**config.mk**
```make
export PLATFORM = asap7
export DESIGN_NAME = sine_sweep_ctrl
export DESIGN_NICKNAME = d
export VERILOG_FILES = /design/src/rtl/sine_sweep_ctrl.sv
export SDC_FILE = /design/constraint.sdc
export NUM_CORES = 1
export LEC_CHECK = 0
export BUFFER_PORTS_ARGS = -buffer_cell BUFx2_ASAP7_75t_R
export CORE_MARGIN = 1.2
export CORE_UTILIZATION = 40
export CORNER = WC
export CTS_BUF_LIST = BUFx8_ASAP7_75t_R
export CTS_CLUSTER_SIZE = 25
export DETAILED_ROUTE_END_ITERATION = 12
export PLACE_DENSITY = 0.65
export SLEW_MARGIN = 25
export SYNTH_ARGS = -nofsm -noshare
export SYNTH_HDL_FRONTEND = slang
export SYNTH_SLANG_ARGS = --single-unit
```
**constraint.sdc**
```tcl
# times in ps, capacitances in fF
create_clock -name Clk_i -period 2440 [get_ports Clk_i]
set_clock_uncertainty 15 [all_clocks]
set_input_delay 122 -clock Clk_i [delete_from_list [all_inputs] [get_ports Clk_i]]
set_output_delay 122 -clock Clk_i [all_outputs]
set_load 0.5 [all_outputs]
```
**src/rtl/sine_sweep_ctrl.sv**
```systemverilog
// sine_sweep_ctrl
// Stepped-chirp frequency-sweep controller feeding the CORDIC Sine NCO.
// Steps the phase increment from a start value towards a stop value in
// fixed steps, holding each value for a programmable dwell, then pulses
// Done_o.
//
// Build option:
//   SWEEP_LOOP_EN - when defined, the sweep restarts from StartInc after the
//                   stop value's dwell instead of finishing; Done_o pulses on
//                   each restart and the sweep runs until Abort_i.
//
// Ports:
//   Clk_i       clock, rising edge
//   Rst_i       asynchronous active-high reset
//   Start_i     start request (sampled in IDLE only)
//   Abort_i     abort the running sweep (level)
//   StartInc_i  first phase increment
//   StopInc_i   final phase increment
//   Step_i      step magnitude (0 behaves as 1)
//   Dwell_i     cycles each value is held (0 behaves as 1)
//   PhInc_o     phase increment to the NCO
//   Val_o       valid to the NCO
//   Busy_o      high whenever not IDLE
//   Done_o      one-cycle completion pulse
module sine_sweep_ctrl #(
    parameter int W       = 16,
    parameter int DWELL_W = 16
) (
    input  logic               Clk_i,
    input  logic               Rst_i,
    input  logic               Start_i,
    input  logic               Abort_i,
    input  logic [W-1:0]       StartInc_i,
    input  logic [W-1:0]       StopInc_i,
    input  logic [W-1:0]       Step_i,
    input  logic [DWELL_W-1:0] Dwell_i,
    output logic [W-1:0]       PhInc_o,
    output logic               Val_o,
    output logic               Busy_o,
    output logic               Done_o
);

    typedef enum logic [1:0] {
        IDLE = 2'd0,
        RUN  = 2'd1,
        DONE = 2'd2
    } state_t;

    state_t             state_q, state_d;
    logic [W-1:0]       phinc_q, phinc_d;
    logic [W-1:0]       start_q, start_d;
    logic [W-1:0]       stop_q, stop_d;
    logic [W-1:0]       step_q, step_d;     // already forced to >= 1
    logic [DWELL_W-1:0] dm1_q, dm1_d;       // D-1, reload value of the counter
    logic [DWELL_W-1:0] cnt_q, cnt_d;
    logic               up_q, up_d;
    logic               done_q, done_d;

    // Candidate next value, computed one bit wider so carry/borrow out of
    // W bits is visible and can be clamped to Stop.
    logic [W:0]   sum_w, dif_w;
    logic [W-1:0] next_inc;

    always_comb begin
        sum_w = {1'b0, phinc_q} + {1'b0, step_q};
        dif_w = {1'b0, phinc_q} - {1'b0, step_q};
        if (up_q) begin
            next_inc = (sum_w[W] || (sum_w[W-1:0] > stop_q)) ? stop_q : sum_w[W-1:0];
        end else begin
            next_inc = (dif_w[W] || (dif_w[W-1:0] < stop_q)) ? stop_q : dif_w[W-1:0];
        end
    end

    always_comb begin
        state_d = state_q;
        phinc_d = phinc_q;
        start_d = start_q;
        stop_d  = stop_q;
        step_d  = step_q;
        dm1_d   = dm1_q;
        cnt_d   = cnt_q;
        up_d    = up_q;
        done_d  = 1'b0;

        unique case (state_q)
            IDLE: begin
                if (Start_i && !Abort_i) begin
                    start_d = StartInc_i;
                    stop_d  = StopInc_i;
                    step_d  = (Step_i == '0) ? W'(1) : Step_i;
                    dm1_d   = (Dwell_i == '0) ? '0 : Dwell_i - DWELL_W'(1);
                    cnt_d   = (Dwell_i == '0) ? '0 : Dwell_i - DWELL_W'(1);
                    up_d    = (StopInc_i >= StartInc_i);
                    phinc_d = StartInc_i;
                    state_d = RUN;
                end
            end
            RUN: begin
                if (Abort_i) begin
                    phinc_d = '0;
                    state_d = IDLE;
                end else if (cnt_q != '0) begin
                    cnt_d = cnt_q - DWELL_W'(1);
                end else if (phinc_q == stop_q) begin
`ifdef SWEEP_LOOP_EN
                    phinc_d = start_q;
                    cnt_d   = dm1_q;
                    done_d  = 1'b1;
`else
                    done_d  = 1'b1;
                    state_d = DONE;
`endif
                end else begin
                    phinc_d = next_inc;
                    cnt_d   = dm1_q;
                end
            end
            DONE: begin
                state_d = IDLE;
            end
            default: begin
                state_d = IDLE;
            end
        endcase
    end

    always_ff @(posedge Clk_i or posedge Rst_i) begin
        if (Rst_i) begin
            state_q <= IDLE;
            phinc_q <= '0;
            start_q <= '0;
            stop_q  <= '0;
            step_q  <= '0;
            dm1_q   <= '0;
            cnt_q   <= '0;
            up_q    <= 1'b0;
            done_q  <= 1'b0;
        end else begin
            state_q <= state_d;
            phinc_q <= phinc_d;
            start_q <= start_d;
            stop_q  <= stop_d;
            step_q  <= step_d;
            dm1_q   <= dm1_d;
            cnt_q   <= cnt_d;
            up_q    <= up_d;
            done_q  <= done_d;
        end
    end

    // Outputs decode directly from registers only.
    assign PhInc_o = phinc_q;
    assign Val_o   = (state_q == RUN);
    assign Busy_o  = (state_q != IDLE);
    assign Done_o  = done_q;

endmodule

```
==> results.yml, run 1 <==
run_status:
  status: "completed"
grt:
  top_usage_layer: "M2"
  grt_use_m3_pct: 20.1
  grt_max_degree: 60
  grt_pass1_vias: 8856
  grt_use_total_pct: 9.67
  use_m4_pct: 2.19
  overflow: 0
  grt_pass1_wl_mm: 5.04
  use_m2_pct: 22.7
floorplan:
  die-area_um2: 419
  start_util_pct: 40.7
  dieWidth_um: 20.5
  rows: 66
  die_h_um: 20.5
  io-pin-count: 87
  coreArea_um2: 320
layout:
  fillers: 1610
  antenna_cells: 0
  final_cells: 1269
  drive_gt1_share_pct: 40.5
  num-nets-final: 1203
  final_cell_mix: "BUFx2 (94), DFFASRHQNx1 (84), TIEHIx1 (84)"
  layout_commonest_cell: "BUFx2"
  stdcell_area_um2: 143
  synthToLayoutAreaGrowth_pct: 9.33
routing:
  routed-via-count: 10200
  wire_per_inst_um: 2.63
  drt_pre_antenna_iters: 4
  drc: 0
  wl_mm: 3.34
  drt-initial-drc-count: 228
  viasPerCell: 8.04
  final_antenna_net_count: 0
power:
  p_leak_uw: 1.38
  powerDensity_nw_per_um2: 1750
  ir_drop_uv: 474
flow_run:
  cap_violations: 0
placed_design:
  dp_hpwl_mm: 2.60
  gp_congestion: 0.586
  pre_cts_ws_ps: 1197
  port_buffers: 86
  dpl_cell_area_um2: 139
  dp_cells: 1249
logic_synthesis:
  ys.flop_type: "DFFASRHQNx1"
  netlist_instances: 1007
  ys_top_cells_by_area: "DFFASRHQNx1 (24%), XNOR2x2 (5.3%), AO21x1 (5.2%)"
  yosys_warnings: 1
  synth_cell_types: 47
  avgSynthCellArea_um2: 0.130
  ys_ff_latch: 84
  async_reset_ff_share_pct: 100
  seq_area_frac_synth_pct: 24.4
  synth_area_um2: 130
  synth_top_area_share_pct: 24.4
  synth_top_cell_by_area: "DFFASRHQNx1"
cts:
  cts_hold_repair.buffers: 0
  clock_path_buffers: 2
  post_cts_resized: 0
  cts_buffers: 9
  postCtsSetupBuffers: 0
  tritoncts: "done"
  clk_pin_slew_ps: 28
  htreeDepth: 3
  root_buffer: "BUFx8"
  clock_sinks: 84
  clk_latency_ps: 81
worst_setup_path:
  path_class: "flip-flop to flip-flop"
  crit_fanout: 26
  critPathRequiredTime_ps: 2478
  cp.arrival_ps: 1294
  endpoint_kind: "flip-flop"
  critPathLaunchType: "flip-flop"
sta:
  rsz0062_at_grt: "no"
  worst_slack_ps: 1184
  slew_violations: 0
  fin_tns_setup_ps: 0
  finalCritPeriodShare_pct: 51.5
  min_period_ps: 1256
  tightest_slew_ps: 231
  setup_viol: 0
  relSlewSlack_pct: 27.9
  final_hold_viol_count: 0
  fmax_mhz: 796
worst_hold_path:
  worstHoldPathType: "input pin to async pin"
## where the power goes
| part | switching, µW | leakage, µW | internal, µW |
|---|---|---|---|
| clock network | 12.3 | 0.0435 | 13.5 |
| registers | 14.2 | 0.210 | 38.4 |
| logic | 82.0 | 1.13 | 88.2 |
| total | 108 | 1.38 | 140 |
## registers in the layout, indices dropped and copies added (netlist names)
signal   cells
dm1_q       16
Done_o       1
stop_q      16
cnt_q       16
up_q         1
step_q      16
PhInc_o     16
state_q      2
## through the flow
step                      hold WS, ps  util [%]  total power, µW
after floorplan                  62.8         -              206
after global placement           65.4      43.4              222
after detailed placement         66.6      43.4              222
after CTS                        60.6      44.2              248
after global routing             31.3      44.5              259
final                            35.5      44.5              250
## routing by layer
layer	share of wire, %	wire length, µm	up-vias
M1	-	-	3730
M2	38	1280	5812
M3	50	1670	588
M4	9.5	317	67
M5	2.2	74	0
M6	0	0	0
M7	0	0	-
## path summary, 6_finish.rpt
check | start | to | slack (ps) | depth (start not counted)
max | step_q[1] | PhInc_o[13] | 1184 | 16
min | Rst_i | step_q[14] | 36 | 2
max reg2reg | step_q[1] | PhInc_o[13] | 1184 | 16
min reg2reg | dm1_q[12] | dm1_q[12] | 67 | 1
max in group asynchronous | Rst_i | stop_q[0] | 2150 | 5
min in group Clk_i | StopInc_i[3] | stop_q[3] | 63 | 2
## cell families (layout without fill, tap and decap cells)
family | after synthesis | count (layout) | share of synthesized area, %
compound gates | 325 | 325 | 30.6
xor+xnor | 89 | 89 | 11.0
fa+ha+maj | 35 | 35 | 3.69
buf+inv | 148 | 195 | 7.20
flops | 84 | 84 | 24.4
other cells | 1 | 84 | 0.0335
simple gates | 325 | 325 | 23.1
## critical path: stages (launching register included)
cell and delay, ps:
DFFASRHQNx1 150, OA211x2 96, OR5x1 91, AO31x2 51, OA211x2 56, OA21x2 48, MAJx2 46, MAJx2 43
INVx1 20, FAx1 139, XOR2x2 66, OR5x1 65, AO21x1 38, OA221x2 114, INVx1 83, OA31x2 62
AO31x2 32
## synth_stat cells (13+ instances only)
| cell | instances |
|---|---|
| DFFASRHQNx1 | 84 |
| AO21x1 | 78 |
| INVx1 | 78 |
| NAND2x1 | 60 |
| OA21x2 | 54 |
| OR2x2 | 52 |
| OR3x1 | 49 |
| BUFx2 | 48 |
| AND2x2 | 46 |
| AOI21x1 | 46 |
| XNOR2x2 | 43 |
| XOR2x2 | 41 |
| OA211x2 | 34 |
| AND3x1 | 33 |
| MAJx2 | 32 |
| OAI21x1 | 32 |
| AND4x1 | 27 |
| NOR2x1 | 20 |
| AO31x2 | 18 |
| OR4x1 | 14 |
| AO221x1 | 13 |
## area by class of cell
type	count	area [µm²]	area share, %
Clock buffer	12	2.10	1.47
Clock inverter	4	0.277	0.194
Inverter	79	3.51	2.46
Multi-Input combinational cell	774	89.2	62.5
Sequential cell	84	31.8	22.3
Tap cell	132	3.85	2.70
Tie cell	84	3.67	2.58
Timing Repair Buffer	100	8.19	5.74
No activity file was read; power rests on OpenSTA's default activity.
==> run 2, diff against run 1 <==
- PLACE_DENSITY: 0.65 -> 0.67
- clock period: 2440 -> 1080 ps (I/O delays scaled with it)
==> results.yml, run 2 (synthesis results as in run 1) <==
run_status:
  status: "completed"
floorplan:
  start_util_pct: 40.7
  die-area_um2: 419
  io-pin-count: 87
  dieWidth_um: 20.5
  coreArea_um2: 320
  rows: 66
  die_h_um: 20.5
routing:
  viasPerCell: 7.98
  wl_m3_mm: 1.70
  drc: 0
  routed-via-count: 10400
  final_antenna_net_count: 0
  drt-initial-drc-count: 288
  wl_m4_um: 324
  wl_mm: 3.38
  m2_length_mm: 1.27
  drt_pre_antenna_iters: 4
  wire_per_inst_um: 2.58
worst_setup_path:
  slowest_stage: "DFFASRHQNx1"
  max_stage_delay_ps: 121
  crit_fanout: 18
  critPathLaunchType: "flip-flop"
  crit_start: "PhInc_o[2]"
  cp_cell_sequence: "OA222x2 > OR5x1 > AO31x2 > OA211x2 > OA21x2 > MAJx2 > MAJx2 > INVx2 > FAx1 > XOR2x2 > OR5x1 > AO21x1 > OA221x2 > BUFx6f > NAND2x2 > AO21x1 > AO31x2"
  r2r_slack_ps: 22
  cp.arrival_ps: 1093
  cpLargestDelayFamily: "compound AO/OA/AOI/OAI gates"
  endpoint_kind: "flip-flop"
  path_class: "flip-flop to flip-flop"
  reg2reg_from: "PhInc_o[2]"
  critPathRequiredTime_ps: 1115
  path_buf_inv: 2
placed_design:
  port_buffers: 86
  dp_hpwl_mm: 2.68
  gp_congestion: 0.585
grt:
  grt_pass1_vias: 9052
  grt_pass1_wl_mm: 5.06
  grt_max_degree: 56
  grt_use_total_pct: 9.72
  overflow: 0
sta:
  fmax_mhz: 946
  fin_tns_setup_ps: 0
  finalCritPeriodShare_pct: 97.9
  min_period_ps: 1058
  relSlewSlack_pct: 28.3
  slew_violations: 0
  setup_viol: 0
  final_hold_viol_count: 0
  rsz0062_at_grt: "no"
  tightest_slew_ps: 229
layout:
  final_cell_mix: "BUFx2 (131), DFFASRHQNx1 (84), TIEHIx1 (84)"
  synthToLayoutAreaGrowth_pct: 10.9
  fillers: 1586
  drive_gt1_share_pct: 42.4
  layout_commonest_cell: "BUFx2"
  num-nets-final: 1240
  antenna_cells: 0
cts:
  htreeDepth: 3
  clk_pin_slew_ps: 26
  tritoncts: "done"
  root_buffer: "BUFx8"
  clock_path_buffers: 2
  postCtsSetupBuffers: 0
  cts_buffers: 9
  clock_sinks: 84
  post_cts_resized: 0
  clk_latency_ps: 80
  cts_hold_repair.buffers: 8
power:
  ir_drop_uv: 1230
  p_leak_uw: 1.41
  fin_total_pwr_uw: 568
  powerDensity_nw_per_um2: 3920
worst_hold_path:
  worstHoldPathType: "input pin to async pin"
flow_run:
  cap_violations: 0
-- run 2: changes by cell type in the layout (fill, tap and decap cells not counted) --
| cell | before | now |
|---|---|---|
| BUFx2 | 94 | 131 |
| BUFx8 | 12 | 9 |
| BUFx16f | 2 | 0 |
| INVx3 | 1 | 3 |
| BUFx3 | 2 | 3 |
| BUFx6f | 0 | 1 |
| INVx1 | 78 | 77 |
| INVx2 | 2 | 3 |
| INVx5 | 1 | 2 |
-- run 2: path summary, 6_finish.rpt --
check                                  end  depth (start not counted)
worst min-delay path            stop_q[13]                          2
worst max register to register  PhInc_o[0]                         17
min in group Clk_i               step_q[8]                          2
max in group asynchronous         dm1_q[4]                          3
worst max-delay path            PhInc_o[0]                         17
worst min register to register    dm1_q[0]                          1
-- run 2: power breakdown --
part	internal [µW]	switching, µW	total (µW)	leakage (µW)
combinational	205	198	404	1.16
sequential	86.8	24.2	111	0.210
clock	24.3	28.2	52.5	0.0375
total	316	251	568	1.41
-- run 2: layout make-up --
class,count,area [µm²],area share (%)
Sequential cell,84,31.8,22.0
Clock buffer,9,1.57,1.09
Clock inverter,7,0.525,0.363
Multi-Input combinational cell,774,89.2,61.7
Inverter,79,3.53,2.44
Tap cell,132,3.85,2.66
Tie cell,84,3.67,2.54
Timing Repair Buffer,137,10.5,7.25
-- run 2: routing by layer --
metal	global-route usage, %	vias up	part of all wire (%)
M7	0	-	0
M6	0	0	0
M5	1.80	0	2.5
M4	2.03	85	9.6
M3	20.2	672	50
M2	22.9	5865	38
M1	-	3805	-
-- run 2: metrics by stage --
stage | setup slack (ps) | cell area [µm²] | hold WS [ps] | cells | utilization, %
after floorplan | 2.36 | 134 | 51.0 | 1090 | -
after CTS | 31.2 | 144 | 1.89 | 1304 | 45.0
after global routing | 2.09 | 145 | 0.565 | 1306 | 45.2
final | 22.4 | 145 | 0.770 | 1306 | 45.2
after global placement | 46.4 | 141 | 65.3 | 1280 | 44.1
after detailed placement | 35.4 | 141 | 65.8 | 1280 | 44.1
==> run 3, diff against run 2 <==
--- a/config.mk
+++ b/config.mk
@@ -13,4 +13,5 @@
 export CTS_CLUSTER_SIZE = 25
 export DETAILED_ROUTE_END_ITERATION = 12
+export GPL_ROUTABILITY_DRIVEN = 0
 export PLACE_DENSITY = 0.67
 export SLEW_MARGIN = 25
==> constraint.sdc (replaced) <==
# times in ps, capacitances in fF
create_clock -name Clk_i -period 1080 [get_ports Clk_i]
set_clock_uncertainty 15 [all_clocks]
set_input_delay 216 -clock Clk_i [delete_from_list [all_inputs] [get_ports Clk_i]]
set_output_delay 216 -clock Clk_i [all_outputs]
set_load 0.5 [all_outputs]
==> results.yml, run 3 (synthesis results as in run 1) <==
floorplan:
  start_util_pct: 40.7
  die_h_um: 20.5
  die-area_um2: 419
  rows: 66
  dieWidth_um: 20.5
  coreArea_um2: 320
  io-pin-count: 87
grt:
  grt_max_degree: 56
  grt_pass1_vias: 9114
  top_usage_layer: "M2"
  grt_pass1_wl_mm: 5.09
  grt_use_m3_pct: 20.5
  use_m2_pct: 22.7
  use_m4_pct: 2.42
  grt_use_total_pct: 9.76
  overflow: 0
placed_design:
  dp_hpwl_mm: 2.67
  pre_cts_ws_ps: 31.2
  port_buffers: 86
sta:
  min_period_ps: 1061
  setup_viol: 0
  fin_tns_setup_ps: 0
  rsz0062_at_grt: "no"
  tightest_slew_ps: 222
  relSlewSlack_pct: 30.6
  final_hold_viol_count: 0
  worst_slack_ps: 18.6
  fin_hold_ws_ps: 65.6
  fmax_mhz: 942
  finalCritPeriodShare_pct: 98.3
  slew_violations: 0
worst_hold_path:
  holdPathStages: 1
  hold-path-endpoint: "dm1_q[0]"
  worstHoldPathType: "flip-flop to flip-flop"
  hold_start: "dm1_q[0]"
routing:
  routed-via-count: 10400
  drt-initial-drc-count: 282
  drt_pre_antenna_iters: 4
  drc: 0
  final_antenna_net_count: 0
  wire_per_inst_um: 2.60
  wl_mm: 3.38
  viasPerCell: 8.04
worst_setup_path:
  cp.arrival_ps: 1098
  endpoint_kind: "flip-flop"
  critPathLaunchType: "flip-flop"
  critPathRequiredTime_ps: 1116
  reg2regPathDepth: 17
  r2r_slack_ps: 19
  r2r_end: "PhInc_o[0]"
  reg2reg_from: "PhInc_o[1]"
  crit_fanout: 18
  path_class: "flip-flop to flip-flop"
power:
  combPwrFrac_pct: 70.9
  switching_share_pct: 44.3
  p_sw_uw: 252
  powerDensity_nw_per_um2: 3940
  p_clk_share_pct: 9.6
  intPower_uw: 316
  seq_power_share_pct: 19.5
  p_leak_uw: 1.40
  ir_drop_uv: 1210
flow_run:
  cap_violations: 0
layout:
  drive_gt1_share_pct: 42.1
  final_cell_mix: "BUFx2 (121), DFFASRHQNx1 (84), TIEHIx1 (84)"
  synthToLayoutAreaGrowth_pct: 10.7
  antenna_cells: 0
  num-nets-final: 1232
  layout_commonest_cell: "BUFx2"
  finish.utilization_pct: 45.1
cts:
  postCtsSetupBuffers: 0
  clock_path_buffers: 2
  clock_sinks: 84
  post_cts_resized: 0
  tritoncts: "done"
  clk_pin_slew_ps: 29
  root_buffer: "BUFx8"
  cts_buffers: 9
  clk_latency_ps: 82
  cts_hold_repair.buffers: 0
  htreeDepth: 3
run_status:
  status: "completed"
==> run 3: layout make-up <==
| class | count | area, µm² |
|---|---|---|
| Clock buffer | 9 | 1.57 |
| Clock inverter | 7 | 0.816 |
| Fill cell | 1637 | 176 |
| Inverter | 79 | 3.53 |
| Multi-Input combinational cell | 774 | 89.2 |
| Sequential cell | 84 | 31.8 |
| Tap cell | 132 | 3.85 |
| Tie cell | 84 | 3.67 |
| Timing Repair Buffer | 129 | 9.96 |
==> run 3: per-stage QoR <==
| stage | power [µW] | cells | cell area (µm²) |
|---|---|---|---|
| final | 570 | 1298 | 144 |
| after global routing | 589 | 1298 | 144 |
| after CTS | 565 | 1295 | 144 |
| after detailed placement | 510 | 1279 | 141 |
| after global placement | 508 | 1279 | 141 |
| after floorplan | 464 | 1090 | 134 |
==> run 3: how the worst max path moves through the flow <==
stage / from / end / slack (ps) / depth (start not counted)
final: PhInc_o[1] / PhInc_o[0] / 19 / 17
after global placement: PhInc_o[2] / PhInc_o[0] / 48 / 17
after CTS: PhInc_o[2] / PhInc_o[0] / 26 / 17
after floorplan: step_q[1] / PhInc_o[0] / 2 / 18
after detailed placement: PhInc_o[2] / PhInc_o[0] / 31 / 17
after global routing: step_q[1] / PhInc_o[0] / 5 / 17
==> run 3: critical path: stages, from the launching register on <==
cell and delay, ps:
DFFASRHQNx1 114, OA211x2 72, OR5x1 83, AO31x2 48, OA211x2 57, OA21x2 49, MAJx2 46, MAJx2 44
INVx2 16, FAx1 94, XOR2x2 61, OR5x1 65, AO21x1 37, OA221x2 70, BUFx6f 51, NAND2x2 28
AO21x1 38, AO31x2 31
==> run 3: power groups by stage <==
stage	clock (µW)	sequential, µW	combinational, µW
CTS	54.9	111	400
finish	54.7	111	404
floorplan	0	102	362
detailed placement	0	112	398
global placement	0	112	396
global route	57.4	113	419
==> run 3: metal layers <==
layer	routed length [µm]	share of wire [%]
M7	0	0
M6	0	0
M5	70	2.1
M4	345	10
M3	1710	51
M2	1250	37
